==> src/rtl/pwm_cfg_pkg.sv <==
// Shared constants and types for the PWM configuration register arbiter.
// Register map, FSM encoding and the address range helper live here.
package pwm_cfg_pkg;

  localparam int CFG_ADDR_W = 7;
  localparam int CFG_DATA_W = 8;
  localparam int NUM_REGS   = 5;

  localparam int ADDR_EN_OUT_LO = 'h00;
  localparam int ADDR_EN_OUT_HI = 'h01;
  localparam int ADDR_EN_PWM_LO = 'h02;
  localparam int ADDR_EN_PWM_HI = 'h03;
  localparam int ADDR_DUTY      = 'h04;

  typedef enum logic {
    IDLE   = 1'b0,
    COMMIT = 1'b1
  } state_t;

  function automatic logic addr_in_range(input int addr, input int num_regs);
    return (addr < num_regs);
  endfunction

endpackage

==> src/rtl/pwm_cfg_regfile.sv <==
// Five 8-bit PWM configuration registers with address range checking.
// Writes land at the end of the cycle in which wr_en is high and the address is mapped.
module pwm_cfg_regfile
  import pwm_cfg_pkg::*;
#(
  parameter int ADDR_W   = CFG_ADDR_W,
  parameter int DATA_W   = CFG_DATA_W,
  parameter int NUM_REGS = pwm_cfg_pkg::NUM_REGS
) (
  input  logic              clk,
  input  logic              rst,
  input  logic              wr_en,
  input  logic [ADDR_W-1:0] wr_addr,
  input  logic [DATA_W-1:0] wr_data,
  input  logic [ADDR_W-1:0] chk_addr,
  output logic              chk_ok,
  output logic [DATA_W-1:0] en_reg_out_7_0,
  output logic [DATA_W-1:0] en_reg_out_15_8,
  output logic [DATA_W-1:0] en_reg_pwm_7_0,
  output logic [DATA_W-1:0] en_reg_pwm_15_8,
  output logic [DATA_W-1:0] pwm_duty_cycle
);

  logic wr_ok;

  // chk_addr lets the arbiter classify a request before it is committed.
  always_comb begin
    chk_ok = addr_in_range(int'(chk_addr), NUM_REGS);
    wr_ok  = addr_in_range(int'(wr_addr), NUM_REGS);
  end

  always_ff @(posedge clk or posedge rst) begin
    if (rst) begin
      en_reg_out_7_0  <= '0;
      en_reg_out_15_8 <= '0;
      en_reg_pwm_7_0  <= '0;
      en_reg_pwm_15_8 <= '0;
      pwm_duty_cycle  <= '0;
    end else if (wr_en && wr_ok) begin
      case (int'(wr_addr))
        ADDR_EN_OUT_LO: en_reg_out_7_0  <= wr_data;
        ADDR_EN_OUT_HI: en_reg_out_15_8 <= wr_data;
        ADDR_EN_PWM_LO: en_reg_pwm_7_0  <= wr_data;
        ADDR_EN_PWM_HI: en_reg_pwm_15_8 <= wr_data;
        ADDR_DUTY:      pwm_duty_cycle  <= wr_data;
        default: ;
      endcase
    end
  end

endmodule

==> src/rtl/pwm_cfg_arbiter.sv <==
// Two-requester write arbiter for the PWM configuration registers.
// Handshake: a requester holds valid/addr/data stable until it sees a one-cycle ready (err qualifies it).
module pwm_cfg_arbiter
  import pwm_cfg_pkg::*;
#(
  parameter int ADDR_W   = CFG_ADDR_W,
  parameter int DATA_W   = CFG_DATA_W,
  parameter int NUM_REGS = pwm_cfg_pkg::NUM_REGS
) (
  input  logic              clk,
  input  logic              rst,
  input  logic              prio_mode,
  input  logic              req0_valid,
  input  logic [ADDR_W-1:0] req0_addr,
  input  logic [DATA_W-1:0] req0_data,
  output logic              req0_ready,
  output logic              req0_err,
  input  logic              req1_valid,
  input  logic [ADDR_W-1:0] req1_addr,
  input  logic [DATA_W-1:0] req1_data,
  output logic              req1_ready,
  output logic              req1_err,
  output logic [DATA_W-1:0] en_reg_out_7_0,
  output logic [DATA_W-1:0] en_reg_out_15_8,
  output logic [DATA_W-1:0] en_reg_pwm_7_0,
  output logic [DATA_W-1:0] en_reg_pwm_15_8,
  output logic [DATA_W-1:0] pwm_duty_cycle,
  output logic              cfg_wr_strobe,
  output logic [ADDR_W-1:0] cfg_wr_addr,
  output state_t            state_dbg
);

  state_t            state;
  logic              rr_ptr;
  logic [ADDR_W-1:0] lat_addr;
  logic [DATA_W-1:0] lat_data;

  logic              any_valid;
  logic              win1;
  logic [ADDR_W-1:0] cand_addr;
  logic [DATA_W-1:0] cand_data;
  logic              cand_ok;

  // Winner selection; rr_ptr = 1 means requester 1 is favoured on contention.
  always_comb begin
    any_valid = req0_valid | req1_valid;
    win1      = 1'b0;
    if (req0_valid && req1_valid) begin
      win1 = prio_mode ? 1'b0 : rr_ptr;
    end else if (req1_valid) begin
      win1 = 1'b1;
    end
    cand_addr = win1 ? req1_addr : req0_addr;
    cand_data = win1 ? req1_data : req0_data;
  end

  always_ff @(posedge clk or posedge rst) begin
    if (rst) begin
      state         <= IDLE;
      rr_ptr        <= 1'b0;
      lat_addr      <= '0;
      lat_data      <= '0;
      req0_ready    <= 1'b0;
      req1_ready    <= 1'b0;
      req0_err      <= 1'b0;
      req1_err      <= 1'b0;
      cfg_wr_strobe <= 1'b0;
      cfg_wr_addr   <= '0;
    end else begin
      case (state)
        IDLE: begin
          if (any_valid) begin
            state         <= COMMIT;
            lat_addr      <= cand_addr;
            lat_data      <= cand_data;
            rr_ptr        <= ~win1;
            req0_ready    <= ~win1;
            req1_ready    <= win1;
            req0_err      <= ~win1 & ~cand_ok;
            req1_err      <= win1 & ~cand_ok;
            cfg_wr_strobe <= cand_ok;
            if (cand_ok) begin
              cfg_wr_addr <= cand_addr;
            end
          end
        end
        COMMIT: begin
          // The register file consumes the strobe during this cycle.
          state         <= IDLE;
          req0_ready    <= 1'b0;
          req1_ready    <= 1'b0;
          req0_err      <= 1'b0;
          req1_err      <= 1'b0;
          cfg_wr_strobe <= 1'b0;
        end
        default: begin
          state <= IDLE;
        end
      endcase
    end
  end

  assign state_dbg = state;

  pwm_cfg_regfile #(
    .ADDR_W   (ADDR_W),
    .DATA_W   (DATA_W),
    .NUM_REGS (NUM_REGS)
  ) u_regfile (
    .clk             (clk),
    .rst             (rst),
    .wr_en           (cfg_wr_strobe),
    .wr_addr         (lat_addr),
    .wr_data         (lat_data),
    .chk_addr        (cand_addr),
    .chk_ok          (cand_ok),
    .en_reg_out_7_0  (en_reg_out_7_0),
    .en_reg_out_15_8 (en_reg_out_15_8),
    .en_reg_pwm_7_0  (en_reg_pwm_7_0),
    .en_reg_pwm_15_8 (en_reg_pwm_15_8),
    .pwm_duty_cycle  (pwm_duty_cycle)
  );

endmodule
==> config.mk <==
export PLATFORM = ihp-sg13g2
export DESIGN_NAME = pwm_cfg_arbiter
export DESIGN_NICKNAME = d
export VERILOG_FILES = /design/src/rtl/pwm_cfg_pkg.sv /design/src/rtl/pwm_cfg_regfile.sv /design/src/rtl/pwm_cfg_arbiter.sv
export SDC_FILE = /design/constraint.sdc
export NUM_CORES = 1
export LEC_CHECK = 0
export BUFFER_PORTS_ARGS = -buffer_cell sg13g2_buf_2
export CAP_MARGIN = 20
export CORE_MARGIN = 22
export CORE_UTILIZATION = 56
export CTS_CLUSTER_SIZE = 4
export DETAILED_ROUTE_END_ITERATION = 8
export GPL_TIMING_DRIVEN = 1
export PLACE_DENSITY = 0.89
export SETUP_SLACK_MARGIN = 0.2
export SLEW_MARGIN = 20
export SYNTH_ARGS = -nofsm -noshare
export SYNTH_HDL_FRONTEND = slang
export SYNTH_SLANG_ARGS = --single-unit
==> constraint.sdc <==
create_clock -name clk -period 2.6 [get_ports clk]
set_clock_uncertainty 0.2 [all_clocks]
set_input_delay 0.13 -clock clk [delete_from_list [all_inputs] [get_ports clk]]
set_output_delay 0.13 -clock clk [all_outputs]
set_load 0.01 [all_outputs]
== After elaboration in Yosys (flattened, before gate mapping) ==
Cells that the tools add are included.

* Register bits: 69
* Input port bits: 35
* Output and inout bits: 53
* Word-level logic and storage cells: 55

* $lt $le $gt $ge: 2
* Eq/ne operators: 5
* Multiplexer cells: 17
* Bitwise logic cells: 6
* Reduce and logical (&&, ||, !) cells: 10

{| class="wikitable"
|+ Operator list
! cell !! count
|-
| $eq 7x2->1 const B || 2
|-
| $lt 7x3->1 const B || 2
|-
| $pmux 1 s2 || 6
|-
| $reduce_and 2->1 || 6
|-
| $mux 1 || 9
|-
| $mux 8 || 1
|-
| $eq 7x1->1 const B || 1
|-
| $eq 7x3->1 const B || 1
|-
| $logic_not 7->1 || 1
|-
| $mux 7 || 1
|-
| $not 1->1 || 3
|-
| $reduce_and 3->1 || 1
|-
| $and 1x1->1 || 2
|-
| $logic_and 1x1->1 || 2
|-
| $ne 2x2->1 const B || 1
|-
| $or 1x1->1 || 1
|}

== Logic depth before layout (Yosys ltp) ==
Gate-level depths: netlist (run 1).

* Word-level depth: 8
* Depth in mapped cells: 6
* Gate-level depth less buffers: 5

== Hierarchy ==
A second synthesis (run 1) with hierarchy kept.

* Cells, all modules: 223
* Area total of the unflattened synthesis: 5361.2 um^2

{| class="wikitable"
|+ By module, submodules not included
! module !! instances !! cells each !! area an instance (um^2) !! seq. area each (um^2)
|-
| pwm_cfg_regfile || 1 || 99 || 2906.7 || 1959.6
|-
| pwm_cfg_arbiter || 1 || 124 || 2454.6 || 1420.7
|}

== Worst setup path before layout (run 1) ==
OpenSTA, ideal clock, no wires.

* Path type: flip-flop to flip-flop
* Start: reg rr_ptr
* End: reg cfg_wr_addr[0]
* Library setup time: 122 ps
* Arrival: 834 ps
* Data required time: 2278 ps
* Setup slack: 1444 ps
* Cell stages (with the launch flop): 6
* Path buffers: 0
* Clock period less this slack: 1156 ps
* Cells stage by stage: dfrbpq_1 > nand2b_1 > a21oi_1 > mux2_1 > nor2b_2 > mux2_1

* Longest elaborated chain between the ends: 5

{| class="wikitable"
|+ Ends and longest elaborated chain
! item !! line !! text
|-
| from (decl) || pwm_cfg_arbiter.sv:34 || <nowiki>logic rr_ptr;</nowiki>
|-
| from (signal assigned) || pwm_cfg_arbiter.sv:76 || <nowiki>rr_ptr <= ~win1;</nowiki>
|-
| $mux 1 * || pwm_cfg_arbiter.sv:49 || <nowiki>win1 = prio_mode ? 1'b0 : rr_ptr;</nowiki>
|-
| $mux 1 * || pwm_cfg_arbiter.sv:48 || <nowiki>if (req0_valid && req1_valid) begin</nowiki>
|-
| $mux 7 * || pwm_cfg_arbiter.sv:53 || <nowiki>cand_addr = win1 ? req1_addr : req0_addr;</nowiki>
|-
| $lt 7x3->1 || pwm_cfg_pkg.sv:21 || <nowiki>return (addr < num_regs);</nowiki>
|-
| $reduce_and 3->1 (no line) || -- ||
|-
| to (signal assigned) || pwm_cfg_arbiter.sv:83 || <nowiki>cfg_wr_addr <= cand_addr;</nowiki>
|-
| to (decl) || pwm_cfg_arbiter.sv:29 || <nowiki>output logic [ADDR_W-1:0] cfg_wr_addr,</nowiki>
|}

Every way passes the cells marked *; elsewhere a longest branch is shown, timed or not.
A chain may end at the register's enable or synchronous reset.

== Worst setup path in the final report (run 1) ==
* Start: reg rr_ptr
* End: reg lat_data[1]

* Longest elaborated chain between the ends: 3

{| class="wikitable"
|+ Ends and longest elaborated chain
! item !! line !! text
|-
| $mux 1 || pwm_cfg_arbiter.sv:49 ||
|-
| $mux 1 || pwm_cfg_arbiter.sv:48 ||
|-
| $mux 8 || pwm_cfg_arbiter.sv:54 || <nowiki>cand_data = win1 ? req1_data : req0_data;</nowiki>
|-
| to (signal assigned) || pwm_cfg_arbiter.sv:75 || <nowiki>lat_data <= cand_data;</nowiki>
|-
| to (decl) || pwm_cfg_arbiter.sv:36 || <nowiki>logic [DATA_W-1:0] lat_data;</nowiki>
|}

Every way passes these cells.

==> impl_metrics.json, run 1 <==
{
  "clk_pin_slew_ns": 0.03,
  "postSynthAreaPerCell_um2": 27.0,
  "endpoint_kind": "flop",
  "synth-seq-cells": 69,
  "dieArea_mm2": 0.0197,
  "hold_class": "in -> reg",
  "via_per_inst": 5.52,
  "crit_path_cell_trace": "nand2b_1 > a21oi_1 > buf_1 > buf_1 > mux2_1 > dlygate4sd3_1 > mux2_1",
  "wirelength_um": 10600,
  "route.metal4.wl_um": 12,
  "design.core.area_mm2": 0.00907,
  "drv_fanout": 1,
  "multi_input_area_mm2": 0.00171,
  "max_slew_margin_pct": 77.8,
  "n_tap_cell": 0,
  "metal4_usage_pct": 0,
  "cts.sinks": 69,
  "clk_path_buf_depth": 2,
  "period_share_pct": 72.1,
  "syn_inst": 192,
  "antenna_found_initial": 0,
  "synth_cell_types": 22,
  "area.sequential_mm2": 0.00338,
  "nFillCells": 324,
  "wl_metal2_um": 5810,
  "vias": 1933,
  "yosysWarningCount": 1,
  "rsz0062_at_grt": "no",
  "diodes": 0,
  "grt_pass1_wl_um": 15600,
  "cp.required_ns": 2.61,
  "syn_nets": 227,
  "io_pins": 88,
  "grt-ovfl-total": 0,
  "metal2_usage_pct": 18.7,
  "layout.nets": 376,
  "grt_usage_pct": 7.47,
  "drtIter0Drc": 64,
  "fin_util_pct": 77.4,
  "vdd_ir_drop_max_mv": 2.74,
  "h-tree-depth": 4,
  "slew_violations": 0,
  "dpl-instance-area_mm2": 0.00602,
  "grt_max_degree": 17,
  "cts_root_buffer": "buf_4",
  "wl_per_cell_um": 30.2,
  "top_usage_layer": "Metal2",
  "power.leakage_nw": 196,
  "initial_utilization_pct": 57.2,
  "drc": 0,
  "cts_buffers": 17,
  "grt_pass1_vias": 2131,
  "drtPass1Iterations": 4,
  "die_y_um": 140,
  "p_per_area_mw_per_mm2": 366,
  "crit_type": "reg -> reg",
  "synth_ff_type": "dfrbpq_1",
  "cts_tree": "done",
  "core.rowCount": 25,
  "crit_fanout": 6,
  "netlist_area_mm2": 0.00519,
  "cpMaxStageDelayCell": "dlygate4sd3_1",
  "gp_congestion": 0.545,
  "status": "complete, but fails checks",
  "cp-start-kind": "flop",
  "postLayoutCellArea_mm2": 0.00703,
  "crit_buf_inv": 3,
  "fin_crit_ns": 1.87,
  "yosysSeqAreaShare_pct": 65.1,
  "wl_metal3_um": 4750,
  "max_stage_delay_ns": 0.38,
  "insertion_delay_ns": 0.33,
  "dpl.hpwl_um": 7820,
  "ant_nets": 0,
  "fmaxAchievable_mhz": 534,
  "fin_tns_setup_ns": 0,
  "area_delta_synth_final_pct": 35.3,
  "die_w_um": 140,
  "layout-drive-gt1-share_pct": 31.1,
  "portBuffers": 87,
  "use_metal3_pct": 12.0,
  "cp_top_family": "buffers and inverters",
  "crit_arrival_ns": 1.89,
  "violations": "fanout limit",
  "setup_viol": 0,
  "final_hold_viol_count": 0,
  "max_cap_violations": 0,
  "final_cell_mix": "buf_2, mux2_1, dfrbpq_1, dlygate4sd3_1, buf_1",
  "layout_commonest_cell": "buf_2",
  "worst_pin_slew_ns": 0.558
}
## state kept, by name, indices dropped and copies added (netlist names)
signal                     cells
u_regfile.en_reg_pwm_7_0       8
cfg_wr_addr                    7
req1_err                       1
u_regfile.en_reg_pwm_15_8      8
rr_ptr                         1
cfg_wr_strobe                  1
lat_data                       8
u_regfile.en_reg_out_7_0       8
state_dbg                      1
req0_ready                     1
lat_addr                       7
req1_ready                     1
u_regfile.en_reg_out_15_8      8
req0_err                       1
u_regfile.pwm_duty_cycle       8
## power by group
part / total, mW / internal (mW) / switching (mW)
Sequential: 1.60 / 1.54 / 0.0532
Clock: 0.762 / 0.475 / 0.286
Combinational: 0.213 / 0.135 / 0.0780
## per-stage QoR
step	instances	total power [mW]	hold WS, ns	setup slack (ns)
after floorplan	192	1.70	0.0788	0.858
after global placement	288	1.77	0.0657	1.05
after detailed placement	288	1.78	0.0655	0.992
after CTS	350	2.58	0.0329	0.738
after global routing	350	2.65	0.0567	0.650
final	350	2.57	0.0440	0.726
## timing repair
item	CTS	global route
setup buffers	0	0
hold buffers	34	0
hold endpoints to repair	23	0
resized for setup	0	0
## cell families (layout without fill, tap and decap cells)
kind of cell	count (synthesis)	after routing	share of synthesized area (%)
AOI/OAI and AO/OA	8	8	1.43
buffers and inverters	10	168	1.89
DFF	69	69	65.1
muxes	74	74	25.9
and+or+nand+nor	31	31	5.73
## worst reg2reg max path: cells and delay by family, from the launching register on
family	cells	stage delay, ns
and+or+nand+nor	1	0.07
buffers and inverters	3	0.74
AOI/OAI and AO/OA	1	0.25
DFF	1	0.18
muxes	2	0.31
## worst paths after layout
kind / endpoint / slack (ns) / cells past startpoint / startpoint
max: lat_data[1] / 0.73 / 7 / rr_ptr
min: req0_err / 0.04 / 6 / req0_addr[6]
max reg2reg: lat_data[1] / 0.73 / 7 / rr_ptr
min reg2reg: cfg_wr_addr[5] / 0.08 / 1 / cfg_wr_addr[5]
max in group asynchronous: lat_addr[1] / 1.56 / 5 / rst
min in group asynchronous: lat_data[3] / 0.05 / 3 / rst
## synthesized netlist by cell type (2+ instances only)
library cell	number	area (um2)
dfrbpq_1	69	3380
o21ai_1	4	36.3
inv_1	2	10.9
nor2_1	5	36.3
nand3b_1	2	25.4
mux2_1	74	1340
nand2_1	5	36.3
nor4_1	2	21.8
buf_2	4	36.3
nor2_2	2	21.8
a21oi_1	3	27.2
nor3_1	2	18.1
nand2b_1	2	18.1
buf_4	3	43.5
nor2b_1	6	54.4
## metal layers
layer   part of all wire, %  vias to the layer above
Metal3                   45                        6
Metal1                    -                     1054
Metal4                 0.11                        0
Metal5                    0                        -
Metal2                   55                      873
## final cells by class
cell class | instances | area share (%)
inverters | 2 | 0.155
clock buffers | 17 | 5.58
multi-input cells | 113 | 24.4
flip-flops and latches | 69 | 48.1
repair buffers | 138 | 20.9
clock inverters | 11 | 0.852
No activity file was read; power rests on OpenSTA's default activity.
==> run 2: changes to the inputs <==
Settings changed: ABC_AREA set to 1, CORE_UTILIZATION 56 to 52, PLACE_DENSITY 0.89 to 0.83.
Clock period 2.6 ns to 1.8 ns, I/O delays scaled along.
==> run 2 against run 1 <==
  * Cell count is 38% higher
  * Via count is 43% higher
  * Worst setup slack worse by 0.46 ns
  * Clock power is 47% higher
  * Largest power group unchanged
  * Count of clock-buffer cells in the layout stayed put
  * The flow still finishes with violations (fanout limit)
  * Combinational power is 77% higher
  * Critical path type is now in -> reg
==> impl_metrics.json, run 2 <==
{
  "cp-start-kind": "input port",
  "netlist_area_mm2": 0.00525,
  "clk_path_buf_depth": 2,
  "dp.cells": 403,
  "cts_root_buffer": "buf_4",
  "fin_util_pct": 74.7,
  "drc": 0,
  "layout_commonest_cell": "buf_2",
  "power_switching_mw": 0.671,
  "netlist.area_leader.share_pct": 64.4,
  "synth_ff_type": "dfrbpq_1",
  "power_switching_share_pct": 18.0,
  "wl_per_cell_um": 26.2,
  "drv_fanout": 1,
  "worst_pin_slew_ns": 0.335,
  "ant_nets": 0,
  "grt_max_degree": 17,
  "grt-ovfl-total": 0,
  "crit_type": "in -> reg",
  "clk_pin_slew_ns": 0.03,
  "power.leakage_nw": 224,
  "io_pins": 88,
  "crit_fanout": 8,
  "nFillCells": 386,
  "setup_viol": 0,
  "antenna_found_initial": 0,
  "p_int_mw": 3.05,
  "cp.required_ns": 1.81,
  "vias": 2764,
  "synth_commonest_cells": "dfrbpq_1, nand2_1, o21ai_1",
  "yosysSeqAreaShare_pct": 64.4,
  "area_delta_synth_final_pct": 40.2,
  "final_cell_mix": "buf_2, dfrbpq_1, nand2_1, o21ai_1, inv_1",
  "status": "complete, but fails checks",
  "die_y_um": 144,
  "grt_pass1_wl_um": 18800,
  "portBuffers": 87,
  "n_tap_cell": 0,
  "p_per_area_mw_per_mm2": 506,
  "violations": "fanout limit",
  "diodes": 0,
  "gp_congestion": 0.545,
  "vdd_ir_drop_max_mv": 3.84,
  "syn_nets": 335,
  "postSynthAreaPerCell_um2": 17.5,
  "insertion_delay_ns": 0.33,
  "drtIter0Drc": 201,
  "hold_class": "in -> reg",
  "initial_utilization_pct": 53.2,
  "die_w_um": 144,
  "syn_inst": 300,
  "slew_violations": 0,
  "layout-drive-gt1-share_pct": 25.4,
  "synth_area_leaders": "dfrbpq_1, nand2_1, o21ai_1",
  "final_hold_viol_count": 0,
  "fin_cells": 484,
  "fin_tns_setup_ns": 0,
  "cts_tree": "done",
  "crit_arrival_ns": 1.55,
  "design.core.area_mm2": 0.00986,
  "h-tree-depth": 4,
  "synth-seq-cells": 69,
  "wirelength_um": 12700,
  "core.rowCount": 26,
  "dpl.hpwl_um": 8730,
  "via_per_inst": 5.71,
  "cts_buffers": 17,
  "dieArea_mm2": 0.0209,
  "rsz0062_at_grt": "yes",
  "period_share_pct": 85.5,
  "drtPass1Iterations": 4,
  "synth_cell_types": 21,
  "yosysTopAreaCell": "dfrbpq_1",
  "fin_crit_ns": 1.54,
  "endpoint_kind": "flop",
  "fmaxAchievable_mhz": 650,
  "p_clk_share_pct": 30.0,
  "p_seq_share_pct": 59.9,
  "cts.sinks": 69,
  "max_cap_violations": 0,
  "grt_usage_pct": 8.18,
  "max_slew_margin_pct": 86.6,
  "yosysMostFrequentCell": "dfrbpq_1",
  "grt_pass1_vias": 2675,
  "p_comb_share_pct": 10.1,
  "layout.nets": 510,
  "yosysWarningCount": 1
}
run 2: worst paths after layout:
check                               start                           end  slack (ns)  depth (start not counted)
setup / recovery               req0_valid                   lat_addr[6]        0.26                          9
hold / removal               req1_addr[1]                cfg_wr_addr[2]        0.03                          8
setup reg to reg                   rr_ptr                   lat_addr[6]        0.28                          8
hold reg to reg            cfg_wr_addr[3]                cfg_wr_addr[3]        0.07                          1
max in group asynchronous             rst  u_regfile.en_reg_pwm_15_8[4]        0.71                          5
min in group asynchronous             rst                   lat_addr[1]        0.34                          4
run 2: logic make-up after synthesis:
kind of cell / Yosys count / synth area share (%)
compound gates: 70 / 12.4
simple gates: 112 / 17.2
buf+inv: 49 / 6.05
flops: 69 / 64.4
run 2: per-layer routing:
metal	track usage (%)	up-vias	wire, um
Metal5	0	-	0
Metal4	0	0	367
Metal3	12.8	68	5620
Metal2	20.9	1304	6700
Metal1	-	1392	-
run 2: metrics by stage:
stage / power [mW] / hold slack [ns] / instance area (um2) / setup slack [ns]
floorplan: 2.40 / -0.00189 / 5250 / 0.561
detailed placement: 2.53 / 0.0691 / 6140 / 0.228
CTS: 3.71 / 0.00121 / 7210 / 0.213
finish: 3.72 / 0.0257 / 7360 / 0.262
global placement: 2.52 / 0.0682 / 6140 / 0.288
global route: 3.83 / 0.0249 / 7360 / 0.189
run 2: what timing repair did:
item / 4_1_cts / 5_1_grt
gates resized for setup: 0 / 7
hold buffers: 38 / 0
setup endpoints to repair: 0 / 37
setup buffers: 0 / 15
endpoints found under the hold margin: 38 / 0
run 2: area by class of cell:
| class | instances | area, um2 | share of cell area, % |
|---|---|---|---|
| sequential | 69 | 3380 | 45.9 |
| timing repair buffer | 171 | 1780 | 24.2 |
| multi-input combinational | 182 | 1550 | 21.1 |
| clock buffer | 17 | 392 | 5.32 |
| inverter | 34 | 192 | 2.61 |
| clock inverter | 11 | 59.9 | 0.813 |
run 2: power by group through the flow:
| stage | logic [mW] | registers [mW] | clock network [mW] |
|---|---|---|---|
| floorplan | 0.148 | 2.25 | 0 |
| global placement | 0.268 | 2.25 | 0 |
| detailed placement | 0.275 | 2.25 | 0 |
| CTS | 0.358 | 2.23 | 1.13 |
| global route | 0.410 | 2.24 | 1.19 |
| finish | 0.376 | 2.23 | 1.12 |
run 2: worst max-delay path, cell delays in order:
cell and delay [ns]:
dlygate4sd3_1 0.35, buf_2 0.09, nor2_1 0.05, nor2_2 0.13, buf_1 0.14, buf_2 0.14, nor2_1 0.06, a21oi_1 0.09
dlygate4sd3_1 0.40
==> run 3: changes to the inputs <==
Settings changed: CELL_PAD_IN_SITES_DETAIL_PLACEMENT set to 0, CELL_PAD_IN_SITES_GLOBAL_PLACEMENT set to 1, CORE_UTILIZATION 52 to 41.
==> run 3 against run 2 <==
  * The flow still finishes with violations (fanout limit)
  * Cell count increased by 1.0%
  * Non-clock buffer count grew 5
  * Wire length fell by 6.2%
  * Power rose by 0.32%
  * Via count decreased by 6.0%
  * Core utilization down 14 points
  * First-iteration DRC count is 38% lower
  * Worst setup slack improved by 0.0056 ns
  * Sequential share of layout area fell by 0.47 points
  * Register-to-register slack about the same
  * Largest cell class unchanged
==> impl_metrics.json, run 3 (synthesized netlist as in run 2, its figures left out) <==
{
  "h-tree-depth": 4,
  "area_delta_synth_final_pct": 41.8,
  "drv_fanout": 1,
  "crit_arrival_ns": 1.54,
  "ant_nets": 0,
  "power_switching_share_pct": 17.4,
  "p_per_area_mw_per_mm2": 502,
  "endpoint_kind": "flop",
  "initial_utilization_pct": 42.5,
  "portBuffers": 87,
  "clk_pin_slew_ns": 0.03,
  "drtPass1Iterations": 4,
  "crit_type": "reg -> reg",
  "reg2regPathDepth": 10,
  "p_seq_share_pct": 59.8,
  "r2r-end": "cfg_wr_addr[0]",
  "hold_depth": 7,
  "die_w_um": 157,
  "violations": "fanout limit",
  "dpl.hpwl_um": 8720,
  "grt_pass1_wl_um": 17800,
  "dieArea_mm2": 0.0247,
  "p_comb_share_pct": 10.6,
  "rsz0062_at_grt": "yes",
  "slew_violations": 0,
  "via_per_inst": 5.31,
  "grt_max_degree": 17,
  "nFillCells": 652,
  "period_share_pct": 85.1,
  "layout_commonest_cell": "buf_2",
  "vdd_ir_drop_max_mv": 6.65,
  "cts_buffers": 17,
  "grt_usage_pct": 6.62,
  "layout.nets": 515,
  "antenna_found_initial": 0,
  "p_clk_share_pct": 29.6,
  "fin_util_pct": 60.2,
  "min_from": "req0_valid",
  "ff2ff_setup_slack_ns": 0.27,
  "cts.sinks": 69,
  "fmaxAchievable_mhz": 653,
  "fin_cells": 489,
  "cts_tree": "done",
  "max_cap_violations": 0,
  "route.metal4.wl_um": 188,
  "multi_input_area_mm2": 0.00156,
  "cp-start-kind": "flop",
  "whs_endpoint": "cfg_wr_addr[1]",
  "drc": 0,
  "worst_pin_slew_ns": 0.229,
  "power_switching_mw": 0.650,
  "n_tap_cell": 0,
  "p_int_mw": 3.09,
  "gp_congestion": 0.525,
  "max_slew_margin_pct": 90.9,
  "insertion_delay_ns": 0.33,
  "die_y_um": 157,
  "fin_crit_ns": 1.53,
  "final_cell_mix": "buf_2, nand2_1, dfrbpq_1, o21ai_1",
  "area.sequential_mm2": 0.00338,
  "wirelength_um": 11900,
  "core.rowCount": 29,
  "hold_ws_ns": 0.0215,
  "hold_class": "in -> reg",
  "clk_path_buf_depth": 2,
  "final_hold_viol_count": 0,
  "power.leakage_nw": 359,
  "wl_metal2_um": 6530,
  "grt_pass1_vias": 2640,
  "io_pins": 88,
  "setup_viol": 0,
  "grt-ovfl-total": 0,
  "cts_root_buffer": "buf_4",
  "fin_tns_setup_ns": 0,
  "drtIter0Drc": 125,
  "wl_metal3_um": 5180,
  "diodes": 0,
  "wl_per_cell_um": 24.3,
  "design.core.area_mm2": 0.0124,
  "dp.cells": 403,
  "layout-drive-gt1-share_pct": 24.9,
  "vias": 2598,
  "rr_startpoint": "rr_ptr",
  "cp.required_ns": 1.81,
  "crit_fanout": 7,
  "status": "complete, but fails checks"
}
-- run 3: metrics by stage --
stage | area [um2] | worst slack, ns | total power, mW
floorplan | 5250 | 0.561 | 2.40
global placement | 6140 | 0.274 | 2.53
detailed placement | 6140 | 0.243 | 2.53
CTS | 7280 | 0.212 | 3.74
global route | 7440 | 0.156 | 3.86
finish | 7440 | 0.267 | 3.74
-- run 3: worst max-delay path by stage --
| stage | to | slack [ns] | start | cells after the start |
|---|---|---|---|---|
| finish | cfg_wr_addr[0] | 0.27 | rr_ptr | 10 |
| detailed placement | u_regfile.en_reg_pwm_15_8[1] | 0.24 | cfg_wr_strobe | 6 |
| global placement | u_regfile.en_reg_pwm_15_8[3] | 0.27 | cfg_wr_strobe | 7 |
| floorplan | u_regfile.en_reg_out_15_8[0] | 0.56 | cfg_wr_strobe | 7 |
| global route | cfg_wr_addr[0] | 0.16 | rr_ptr | 10 |
| CTS | cfg_wr_addr[0] | 0.21 | rr_ptr | 10 |
-- run 3: per-layer routing --
metal | global-route usage (%) | share of wire, % | vias up
Metal5 | 0 | 0 | -
Metal4 | 0 | 1.6 | 0
Metal3 | 10.3 | 44 | 38
Metal2 | 17.0 | 55 | 1159
Metal1 | - | - | 1401
-- run 3: cell type report --
cell class | count | share of cell area, %
clock buffers | 17 | 5.27
clock inverters | 11 | 0.805
inverters | 34 | 2.56
multi-input cells | 182 | 21.0
flip-flops and latches | 69 | 45.5
repair buffers | 176 | 24.9
-- run 3: power by group through the flow --
stage                     registers, mW  logic [mW]  clock network (mW)
after floorplan                    2.25       0.148                   0
after global placement             2.25       0.278                   0
after detailed placement           2.25       0.280                   0
after CTS                          2.23       0.389                1.12
after global routing               2.24       0.440                1.18
final                              2.23       0.398                1.11
-- run 3: what timing repair did --
item	in CTS	in global routing
gates resized for setup	0	7
hold buffers	42	0
endpoints found under the setup margin	0	39
setup buffers	0	16
endpoints found under the hold margin	28	0
-- run 3: critical path, cell delays in order, from the launching register on --
cell and delay, ns:
dfrbpq_2 0.19, nand2_2 0.05, nand2_2 0.06, nand2_2 0.09, buf_1 0.11, nand2_1 0.04, nand2_1 0.06, dlygate4sd3_1 0.40
inv_1 0.04, nand4_1 0.12, nand2_1 0.05
